<file path="config.mk">
export PLATFORM = ihp-sg13g2
export DESIGN_NAME = cmos_halfbridge_driver
export DESIGN_NICKNAME = d
export VERILOG_FILES = /design/src/rtl/cmos_halfbridge_driver_pkg.sv /design/src/rtl/cmos_halfbridge_driver_dead_time_counter.sv /design/src/rtl/cmos_halfbridge_driver.sv
export SDC_FILE = /design/constraint.sdc
export NUM_CORES = 1
export LEC_CHECK = 0
export ABC_AREA = 1
export BUFFER_PORTS_ARGS = -buffer_cell sg13g2_buf_2
export CORE_MARGIN = 30
export CORE_UTILIZATION = 38
export DETAILED_ROUTE_END_ITERATION = 12
export PLACE_DENSITY = 0.59
export SLEW_MARGIN = 25
export SYNTH_ARGS = -nofsm -noshare
export SYNTH_HDL_FRONTEND = slang
export SYNTH_HIERARCHICAL = 1
export SYNTH_SLANG_ARGS = --single-unit
export TNS_END_PERCENT = 20
</file>
<file path="constraint.sdc">
create_clock -name clk -period 2.85 [get_ports clk]
set_input_delay 0 -clock clk [delete_from_list [all_inputs] [get_ports clk]]
set_output_delay 0 -clock clk [all_outputs]
set_load 0.01 [all_outputs]
</file>
<file path="src/rtl/cmos_halfbridge_driver_pkg.sv">
// Shared encodings for the half-bridge gate driver: FSM states, gate levels
// and the dead-time reload helper.
package cmos_halfbridge_driver_pkg;

  localparam logic [2:0] ST_OFF    = 3'd0;
  localparam logic [2:0] ST_DEAD_H = 3'd1;
  localparam logic [2:0] ST_HIGH   = 3'd2;
  localparam logic [2:0] ST_DEAD_L = 3'd3;
  localparam logic [2:0] ST_LOW    = 3'd4;

  localparam logic PMOS_ON  = 1'b0;
  localparam logic PMOS_OFF = 1'b1;
  localparam logic NMOS_ON  = 1'b1;
  localparam logic NMOS_OFF = 1'b0;

  // A zero dead time would allow shoot-through, so it is clamped to one cycle.
  function automatic int dead_load(input int cycles);
    return (cycles < 1) ? 0 : cycles - 1;
  endfunction

endpackage

</file>
<file path="src/rtl/cmos_halfbridge_driver_dead_time_counter.sv">
// Loadable down-counter with zero flag used to time the both-off interval.
module dead_time_counter #(
  parameter int CNT_W = 8
) (
  input  logic             clk,
  input  logic             reset,
  input  logic             load,
  input  logic [CNT_W-1:0] load_val,
  input  logic             dec,
  input  logic             clr,
  output logic             zero
);

  logic [CNT_W-1:0] count;

  always_ff @(posedge clk or posedge reset) begin
    if (reset) begin
      count <= '0;
    end else if (clr) begin
      count <= '0;
    end else if (load) begin
      count <= load_val;
    end else if (dec && (count != '0)) begin
      count <= count - 1'b1;
    end
  end

  assign zero = (count == '0);

endmodule

</file>
<file path="src/rtl/cmos_halfbridge_driver.sv">
// Break-before-make gate controller for a PMOS high-side / NMOS low-side pair.
// state   | meaning
// OFF     | both devices off, waiting for enable
// DEAD_H  | both off, timing dead band before PMOS turn-on
// HIGH    | PMOS conducting
// DEAD_L  | both off, timing dead band before NMOS turn-on
// LOW     | NMOS conducting
module cmos_halfbridge_driver
  import cmos_halfbridge_driver_pkg::*;
#(
  parameter int DEAD_CYCLES = 4,
  parameter int CNT_W       = 8,
  parameter int SW_W        = 16
) (
  input  logic            clk,
  input  logic            reset,
  input  logic            en,
  input  logic            in_level,
  output logic            pmos_gate,
  output logic            nmos_gate,
  output logic [2:0]      state,
  output logic            busy,
  output logic [SW_W-1:0] sw_count
);

  localparam logic [CNT_W-1:0] RELOAD = CNT_W'(dead_load(DEAD_CYCLES));

  logic [2:0] state_nxt;
  logic       cnt_load;
  logic       cnt_dec;
  logic       cnt_clr;
  logic       cnt_zero;
  logic       turn_on;

  dead_time_counter #(.CNT_W(CNT_W)) u_dead (
    .clk      (clk),
    .reset    (reset),
    .load     (cnt_load),
    .load_val (RELOAD),
    .dec      (cnt_dec),
    .clr      (cnt_clr),
    .zero     (cnt_zero)
  );

  always_comb begin
    state_nxt = state;
    cnt_load  = 1'b0;
    cnt_dec   = 1'b0;
    cnt_clr   = 1'b0;
    turn_on   = 1'b0;
    if (!en) begin
      state_nxt = ST_OFF;
      cnt_clr   = 1'b1;
    end else begin
      case (state)
        ST_OFF: begin
          state_nxt = in_level ? ST_DEAD_H : ST_DEAD_L;
          cnt_load  = 1'b1;
        end
        ST_DEAD_H: begin
          if (!in_level) begin
            state_nxt = ST_DEAD_L;
            cnt_load  = 1'b1;
          end else if (cnt_zero) begin
            state_nxt = ST_HIGH;
            turn_on   = 1'b1;
          end else begin
            cnt_dec = 1'b1;
          end
        end
        ST_HIGH: begin
          if (!in_level) begin
            state_nxt = ST_DEAD_L;
            cnt_load  = 1'b1;
          end
        end
        ST_DEAD_L: begin
          if (in_level) begin
            state_nxt = ST_DEAD_H;
            cnt_load  = 1'b1;
          end else if (cnt_zero) begin
            state_nxt = ST_LOW;
            turn_on   = 1'b1;
          end else begin
            cnt_dec = 1'b1;
          end
        end
        ST_LOW: begin
          if (in_level) begin
            state_nxt = ST_DEAD_H;
            cnt_load  = 1'b1;
          end
        end
        default: begin
          state_nxt = ST_OFF;
          cnt_clr   = 1'b1;
        end
      endcase
    end
  end

  // Gates are registered from the next state so turn-off lands on the sampling edge.
  always_ff @(posedge clk or posedge reset) begin
    if (reset) begin
      state     <= ST_OFF;
      pmos_gate <= PMOS_OFF;
      nmos_gate <= NMOS_OFF;
      busy      <= 1'b0;
      sw_count  <= '0;
    end else begin
      state     <= state_nxt;
      pmos_gate <= (state_nxt == ST_HIGH) ? PMOS_ON : PMOS_OFF;
      nmos_gate <= (state_nxt == ST_LOW) ? NMOS_ON : NMOS_OFF;
      busy      <= (state_nxt == ST_DEAD_H) || (state_nxt == ST_DEAD_L);
      sw_count  <= sw_count + {{(SW_W-1){1'b0}}, turn_on};
    end
  end

endmodule

</file>
# Yosys cells after proc, flatten, opt, wreduce, memory -nomap -nowiden

Index checks and enable logic that the tools add are counted.
Widths: inputs -> output; s select.

Muxes and demuxes: 30
Equal/unequal tests: 8
Reduce and logical (&&, ||, !) cells: 9
Add/sub/neg operators: 2

Operators by type and width:

| kind                | number |
|---|---|
| $mux 8              | 3 |
| $mux 3              | 7 |
| $add 16x1->16       | 1 |
| $mux 1              | 15 |
| $pmux 3 s5          | 1 |
| $eq 3x2->1 const B  | 4 |
| $logic_not 8->1     | 1 |
| $reduce_bool 8->1   | 1 |
| $sub 8x1->8 const B | 1 |
| $eq 3x1->1 const B  | 2 |
| $eq 3x3->1 const B  | 2 |
| $reduce_or 5->1     | 1 |
| $pmux 1 s2          | 2 |
| $reduce_or 2->1     | 2 |
| $logic_not 3->1     | 1 |
| $pmux 1 s3          | 1 |
| $reduce_bool 3->1   | 1 |
| $mux 2              | 1 |
| $logic_and 1x1->1   | 1 |
| $logic_or 1x1->1    | 1 |

Bits in registers: 30
Bits of input ports: 4

# Longest topological paths before layout

Gate-level depths: netlist (run 1).

Depth in word-level cells: 9
Depth in mapped cells: 16
Depth with buffers taken out: 16

# Modules after synthesis

The synthesis (run 1) kept the hierarchy.

By module, submodules not included:

| module                 | cells an instance | instances | area an instance (um2) |
|---|---|---|---|
| cmos_halfbridge_driver | 101               | 1         | 1712.8 |
| dead_time_counter      | 79                | 1         | 985.2 |

# Worst setup path before layout (run 1)

OpenSTA, ideal clock, no wires.

Path type: reg-to-reg
Start: reg u_dead.count[0]
End: reg sw_count[15]
Arrival time: 2.139 ns
Cell stages (with the launch flop): 16
Period minus slack after synthesis: 2.257 ns
Setup slack: 0.593 ns
Path through: dfrbpq_1 nor2_2 nand3_1 nor3_2 nand3_1 inv_1 nand2_1 inv_1 nand4_1 nor3_2 nand4_1 nor3_2 nand4_1 nor3_2 nand3_1 nand2_1

Longest elaborated chain between the ends: 6

RTL lines:

| element                   | line                                                       | source |
|---|---|---|
| start, declared           | cmos_halfbridge_driver_dead_time_counter.sv:14             | `logic [CNT_W-1:0] count;` |
| start signal, assigned    | cmos_halfbridge_driver_dead_time_counter.sv:22             | `count <= load_val;` |
| start signal, assigned    | cmos_halfbridge_driver_dead_time_counter.sv:24             | `count <= count - 1'b1;` |
| $logic_not 8->1 *         | cmos_halfbridge_driver_dead_time_counter.sv:28             | `assign zero = (count == '0);` |
| named net cnt_zero        | cmos_halfbridge_driver.sv:32                               | `logic cnt_zero;` |
| $mux 1 *                  | cmos_halfbridge_driver.sv:64, cmos_halfbridge_driver.sv:81 |  |
| $mux 1 (on tied branches) | cmos_halfbridge_driver.sv:78, cmos_halfbridge_driver.sv:61 |  |
| $pmux 1 s2 *              | cmos_halfbridge_driver.sv:55                               | `case (state)` |
| $mux 1 *                  | cmos_halfbridge_driver.sv:51                               | `if (!en) begin` |
| $add 16x1->16 *           | cmos_halfbridge_driver.sv:115                              | `sw_count <= sw_count + {{(SW_W-1){1'b0}}, turn_on};` |
| end signal, assigned      | cmos_halfbridge_driver.sv:115                              |  |
| end, declared             | cmos_halfbridge_driver.sv:23                               | `output logic [SW_W-1:0] sw_count` |

Mark *: on every way through the listed nets, which the timed path passes. The rest lies on a longest branch.
A chain may end at the register's enable or synchronous reset.

# Final worst setup path (run 1)

Start: reg u_dead.count[1]
End: reg sw_count[15]

Same word-level chain as after synthesis.

==> run summary, run 1 <==
====================================================================================
Total via count in the routed design                                           1,195
Layout overhead on the synthesized area                                        13.9%
Number of global-route vias before repair                                      1,238
Synthesis warning total                                                            4
Total power                                                                 0.985 mW
Worst hold-check slack                                                     0.0316 ns
Weighted congestion at the end of routability-driven global placement          0.503
Final Worst Setup Slack                                                     0.346 ns
Crit path capture type                                                          flop
Register-to-Register Setup Slack                                             0.35 ns
Detailed Route WL                                                            4.71 mm
Final setup violation count                                                        0
Place WS                                                                    0.199 ns
Max-slew violation count                                                           0
Clock Sinks                                                                       28
Power Dens Cells                                                         321 nW/um^2
Cell area after layout                                                     3070 um^2
Skew final                                                                0.00651 ns
Remaining global-route overflow                                                    0
Critical Path Max Stage Delay                                                0.24 ns
Final routed wire length divided by cell count                               21.3 um
Number of max-cap violations                                                       0
Cell type contributing the most total cell area after synthesis         sg13g2_dfrbpq_1
Number of buffers created by CTS                                                   5
Post-synthesis cell area                                                   2700 um^2
Number of I/O pins                                                                26
Flops & latches, synth                                                            28
Predominant post-synthesis flop cell                                    sg13g2_dfrbpq_1
Crit-path cells                                                         nor2_2, nand3_1, nor3_2, nand3_1, inv_1, nand2_1, inv_1, nand4_1, nor3_2, nand4_1, buf_2, nor3_2, nand4_1, buf_2, nor2_1, nand3_1, nand2_1, nand2_1
Measured slew at the worst slew-check pin                                   0.248 ns
Data required time at the worst endpoint                                     2.94 ns
Final period util                                                              0.879
Leading cell type by number of instances after synthesis                sg13g2_inv_1
# DRC                                                                              0
Maximum vdd drop                                                             2.52 mV
Area inside the core boundary                                              6990 um^2
Critical Path Fanout Max                                                           5
Max Freq                                                                   0.399 GHz
Clock Root Buffer                                                       sg13g2_buf_4
Critical path launch point                                              u_dead/count[1]
Chip height                                                                   144 um
Arrival @ worst endpoint                                                     2.60 ns
Average instance area after synthesis                                      15.0 um^2
Static Leakage                                                                255 nW
Hold Fails Final Rpt                                                               0
DIE AREA                                                                 20,800 um^2
Worst-path cell with the longest stage delay                            sg13g2_nand4_1
Share of final-layout standard cells stronger than drive strength 1            0.186
HPWL reported at the end of detailed placement                               3.71 mm
Summed negative setup slack over all endpoints                                  0 ns
Setup repair after global routing missed its margin                            false
Minimum period implied by the final worst setup slack                        2.50 ns
First-pass GRT wire length                                                   7.64 mm
Max_slew headroom                                                              0.901
Total cell area at the placement stage                                     2960 um^2
Largest cells by area after synthesis                                   sg13g2_dfrbpq_1, sg13g2_nand2_1, sg13g2_o21ai_1, sg13g2_inv_1, sg13g2_nand3_1
Initial core utilization                                                       0.386
First DRT Iteration DRCs                                                          58
Cell count after synthesis                                                       180
Total routing usage reported by global routing                                0.0319
Startpoint types                                                                flop
Row Count                                                                         22
Die outline width                                                             144 um
Worst flop-to-flop path endpoint                                        sw_count[15]
CTS tree                                                                        done
Deepest level of the CTS H-tree                                                    2
Type of the worst min-delay path                                        input port to flop
Clock-pin slew on the worst setup and hold paths                             0.05 ns
Synth top area share                                                           0.508
IO Port Bufs                                                                      25
Worst-skew pair later-pin latency                                            0.20 ns
Post-DR vias/cell                                                               5.41
List of most frequent post-synthesis cells                              sg13g2_inv_1, sg13g2_dfrbpq_1, sg13g2_nand2_1, sg13g2_o21ai_1, sg13g2_nand3_1
Synth cell types                                                                  24
Detail Route Antenna Nets                                                          0
Worst setup path end                                                    sw_count[15]
Proportion of synthesized chip area in sequential cells                        0.508
Nets                                                                             227
Antenna diode count                                                                0
Post-cts gate resize count                                                         0
Worst flop-to-flop path startpoint                                      u_dead/count[1]
Pin count of the biggest net entering global routing                               9
Number of antenna violations at the first check in global routing                  0
Number of tap cells added at floorplan                                             0
Number of buffers on the longest clock path                                        2
Pins over their fanout limit                                                       0
Status                                                                  finished clean
Worst R2R Path Depth                                                              18
Class of the most critical setup path                                   flop to flop
Drt first pass iters                                                               4
====================================================================================
## critical path: cells and delay by family, from the launching register on
| family | cells | cell delay, ns |
|---|---|---|
| buffers and inverters | 4 | 0.43 |
| flip-flops | 1 | 0.21 |
| AND/OR/NAND/NOR | 14 | 1.73 |
## cells by family (layout without fill, tap and decap cells)
kind of cell | after synthesis | after routing | share of synthesized area
and+or+nand+nor | 72 | 72 | 0.235
buffers and inverters | 35 | 70 | 0.0814
AOI/OAI and AO/OA | 34 | 34 | 0.121
DFF | 28 | 28 | 0.508
xor gates and xnor gates | 9 | 9 | 0.0484
other | 2 | 8 | 0.00538
## stage by stage
| stage | utilization | cells |
|---|---|---|
| 5_1_grt | 0.440 | 221 |
| 2_1_floorplan | - | 186 |
| 4_1_cts | 0.436 | 218 |
| 3_5_place_dp | 0.424 | 212 |
| 3_3_place_gp | 0.424 | 212 |
| 6_report | 0.440 | 221 |
## flip-flops by register name, indices dropped and copies added, names as in the netlist
register      count
sw_count         16
state             2
u_dead/count      8
pmos_gate         1
nmos_gate         1
## worst min-delay path by stage
| stage | to | start | cells past startpoint | slack (ns) |
|---|---|---|---|---|
| 2_1_floorplan | nmos_gate | in_level | 1 | 0.06 |
| 3_3_place_gp | nmos_gate | in_level | 2 | 0.17 |
| 3_5_place_dp | nmos_gate | in_level | 2 | 0.16 |
| 4_1_cts | state[1] | en | 3 | 0.02 |
| 5_1_grt | nmos_gate | en | 3 | 0.03 |
| 6_report | state[1] | en | 3 | 0.03 |
## final cells by class
type	count	area, um^2
timing repair buffer	34	305
sequential	28	1370
fill	450	3910
tie	8	58.1
multi-input combinational	115	1090
inverter	31	174
clock buffer	5	72.6
## layer usage
| layer | vias up | wire length [um] | GRT usage |
|---|---|---|---|
| Metal5 | - | 0 | 0 |
| Metal4 | 0 | 42 | 0 |
| Metal3 | 11 | 2100 | 0.0499 |
| Metal2 | 511 | 2570 | 0.0811 |
| Metal1 | 673 | - | - |
## timing repair
action,in CTS,in global routing
hold buffers,1,0
setup buffers,0,3
hold endpoints to repair,1,0
endpoints found under the setup margin,0,3
## report_power, final
group          switching (mW)  internal, mW
clock network          0.0811        0.0650
registers              0.0347         0.608
logic                   0.119        0.0778
## cells in the final DEF (no fill, tap or decap), drive strengths merged
cell,Yosys,layout
a21o,3,3
a21oi,9,9
a22oi,1,1
and2,1,1
buf,4,38
dfrbpq,28,28
dlygate4sd3,0,1
inv,31,31
nand2,27,27
nand2b,5,5
nand3,13,13
nand4,3,3
nor2,10,10
nor2b,7,7
nor3,6,6
o21ai,21,21
tiehi,1,2
tielo,1,6
xnor2,5,5
xor2,4,4
Power figures use the tool's default switching activity.
==> inputs of run 2 (changes only) <==
--- a/config.mk
+++ b/config.mk
@@ -7,7 +7,7 @@
 export LEC_CHECK = 0
 export ABC_AREA = 1
 export BUFFER_PORTS_ARGS = -buffer_cell sg13g2_buf_2
-export CORE_MARGIN = 30
+export CORE_MARGIN = 24
 export CORE_UTILIZATION = 38
 export DETAILED_ROUTE_END_ITERATION = 12
 export PLACE_DENSITY = 0.59
==> run 2 against run 1 <==
Combinational power barely moved. Clock power hardly changed. Worst setup slack worse by 0.00061 ns. Critical endpoint unchanged. Largest cell class unchanged. Highest routed layer unchanged.
==> run summary, run 2 (synthesis gave the netlist of run 1 again) <==
====================================================================================
Max Freq                                                                   0.399 GHz
Initial core utilization                                                       0.405
Final Worst Setup Slack                                                     0.345 ns
Flip-flop count of the largest register after layout                              16
Power Dens Cells                                                         319 nW/um^2
Final setup violation count                                                        0
Number of global-route vias before repair                                      1,199
Pins over their fanout limit                                                       0
DIE AREA                                                                 17,500 um^2
Max-slew violation count                                                           0
Clock Sinks                                                                       28
Number of tap cells added at floorplan                                             0
Placed cell count                                                                211
Place WS                                                                    0.223 ns
Worst-skew pair later-pin latency                                            0.20 ns
Weighted congestion at the end of routability-driven global placement          0.505
Final core utilization                                                         0.462
Number of buffers on the longest clock path                                        2
Number of filler cells placed in the layout                                      424
Post-DR vias/cell                                                               5.41
Measured slew at the worst slew-check pin                                   0.266 ns
Number of buffers created by CTS                                                   5
Die outline width                                                             132 um
Area inside the core boundary                                              6670 um^2
Hold Fails Final Rpt                                                               0
Max_slew headroom                                                              0.894
Data required time at the worst endpoint                                     2.93 ns
# DRC                                                                              0
Static Leakage                                                                233 nW
Antenna diode count                                                                0
Startpoint types                                                                flop
Number of antenna violations at the first check in global routing                  0
Count of placed standard cells in the final layout, fillers left out             222
IO Port Bufs                                                                      25
Maximum vdd drop                                                             2.90 mV
Detailed Route WL                                                            4.42 mm
HPWL reported at the end of detailed placement                               3.40 mm
Total routing usage reported by global routing                                0.0358
Area of the multi-input gates                                              1090 um^2
Worst setup path end                                                    sw_count[15]
Chip height                                                                   132 um
Critical Path Fanout Max                                                           5
Share of final-layout standard cells stronger than drive strength 1            0.185
Nets                                                                             228
First DRT Iteration DRCs                                                          55
Post-cts gate resize count                                                         0
Detail Route Antenna Nets                                                          0
Pin count of the biggest net entering global routing                               9
Most common cell after layout, fill and taps aside                      sg13g2_inv_1
Final period util                                                              0.879
Total via count in the routed design                                           1,200
Final routed wire length divided by cell count                               19.9 um
Remaining global-route overflow                                                    0
Layout overhead on the synthesized area                                        14.2%
Area taken by flip-flops and latches                                       1370 um^2
Type of the worst min-delay path                                        input port to flop
Clock-pin slew on the worst setup and hold paths                             0.05 ns
Worst flop-to-flop path endpoint                                        sw_count[15]
First-pass GRT wire length                                                   7.00 mm
Worst flop-to-flop path startpoint                                      u_dead/count[0]
Most frequent cells in the layout                                       sg13g2_inv_1, sg13g2_dfrbpq_1, sg13g2_nand2_1, sg13g2_buf_2, sg13g2_o21ai_1
Crit path capture type                                                          flop
Status                                                                  finished clean
Drt first pass iters                                                               4
Number of I/O pins                                                                26
Registers with the most flip-flops                                      sw_count (16), u_dead/count (8), state (2)
Critical path launch point                                              u_dead/count[0]
Clock Root Buffer                                                       sg13g2_buf_4
Deepest level of the CTS H-tree                                                    2
CTS tree                                                                        done
Class of the most critical setup path                                   flop to flop
Setup repair after global routing missed its margin                            false
Register-to-Register Setup Slack                                             0.35 ns
Arrival @ worst endpoint                                                     2.59 ns
Minimum period implied by the final worst setup slack                        2.50 ns
Skew final                                                                0.00640 ns
Total power                                                                 0.984 mW
Summed negative setup slack over all endpoints                                  0 ns
Worst R2R Path Depth                                                              17
Row Count                                                                         21
Top register by number of flip-flops                                        sw_count
Number of max-cap violations                                                       0
====================================================================================
-- run 2: cell count changes in the layout (fill, tap and decap cells not counted) --
cell,delta
sg13g2_buf_1,+1
-- run 2: power breakdown --
part	switching [mW]	internal (mW)	total, mW
Combinational	0.118	0.0776	0.196
Clock	0.0801	0.0650	0.145
Sequential	0.0345	0.608	0.642
-- run 2: how the worst min path moves through the flow --
stage                  start         to  slack, ns  cells after the start
CTS                       en  nmos_gate       0.02                      3
global route              en  nmos_gate       0.02                      3
floorplan           in_level  nmos_gate       0.06                      1
global placement    in_level  nmos_gate       0.17                      2
finish                    en  nmos_gate       0.03                      3
detailed placement  in_level  nmos_gate       0.16                      2
-- run 2: per-layer routing --
| metal | wire, um | vias up | track usage |
|---|---|---|---|
| Metal5 | 0 | - | 0 |
| Metal4 | 45 | 0 | 0 |
| Metal3 | 2090 | 11 | 0.0608 |
| Metal2 | 2280 | 515 | 0.0850 |
| Metal1 | - | 674 | - |
-- run 2: worst max-delay path: stages, from the launching register on --
cell             delay, ns
sg13g2_dfrbpq_1       0.21
sg13g2_nor2_2         0.08
sg13g2_nand3_1        0.17
sg13g2_nor3_2         0.14
sg13g2_nand3_1        0.18
sg13g2_inv_1          0.15
sg13g2_nand2_1        0.09
sg13g2_inv_1          0.04
sg13g2_nand4_1        0.24
sg13g2_nor3_2         0.18
sg13g2_nand4_1        0.16
sg13g2_buf_2          0.12
sg13g2_nor3_2         0.13
sg13g2_nand4_1        0.14
sg13g2_buf_2          0.11
sg13g2_nor3_2         0.12
sg13g2_nand3_1        0.09
sg13g2_nand2_1        0.05
-- run 2: through the flow --
stage          cell area [um^2]  hold WS [ns]
6_report                   3080        0.0280
5_1_grt                    3080        0.0192
3_5_place_dp               2950         0.164
4_1_cts                    3040        0.0179
2_1_floorplan              2740        0.0587
3_3_place_gp               2950         0.172
-- run 2: layout make-up --
type | count | area share
Tie cell | 8 | 0.0188
Clock buffer | 5 | 0.0236
Inverter | 31 | 0.0565
Sequential cell | 28 | 0.445
Multi-Input combinational cell | 115 | 0.355
Timing Repair Buffer | 35 | 0.101
-- run 2: what timing repair did --
action,in CTS,in global routing
setup endpoints to repair,0,3
hold endpoints to repair,1,0
hold buffers,1,0
setup buffers,0,5
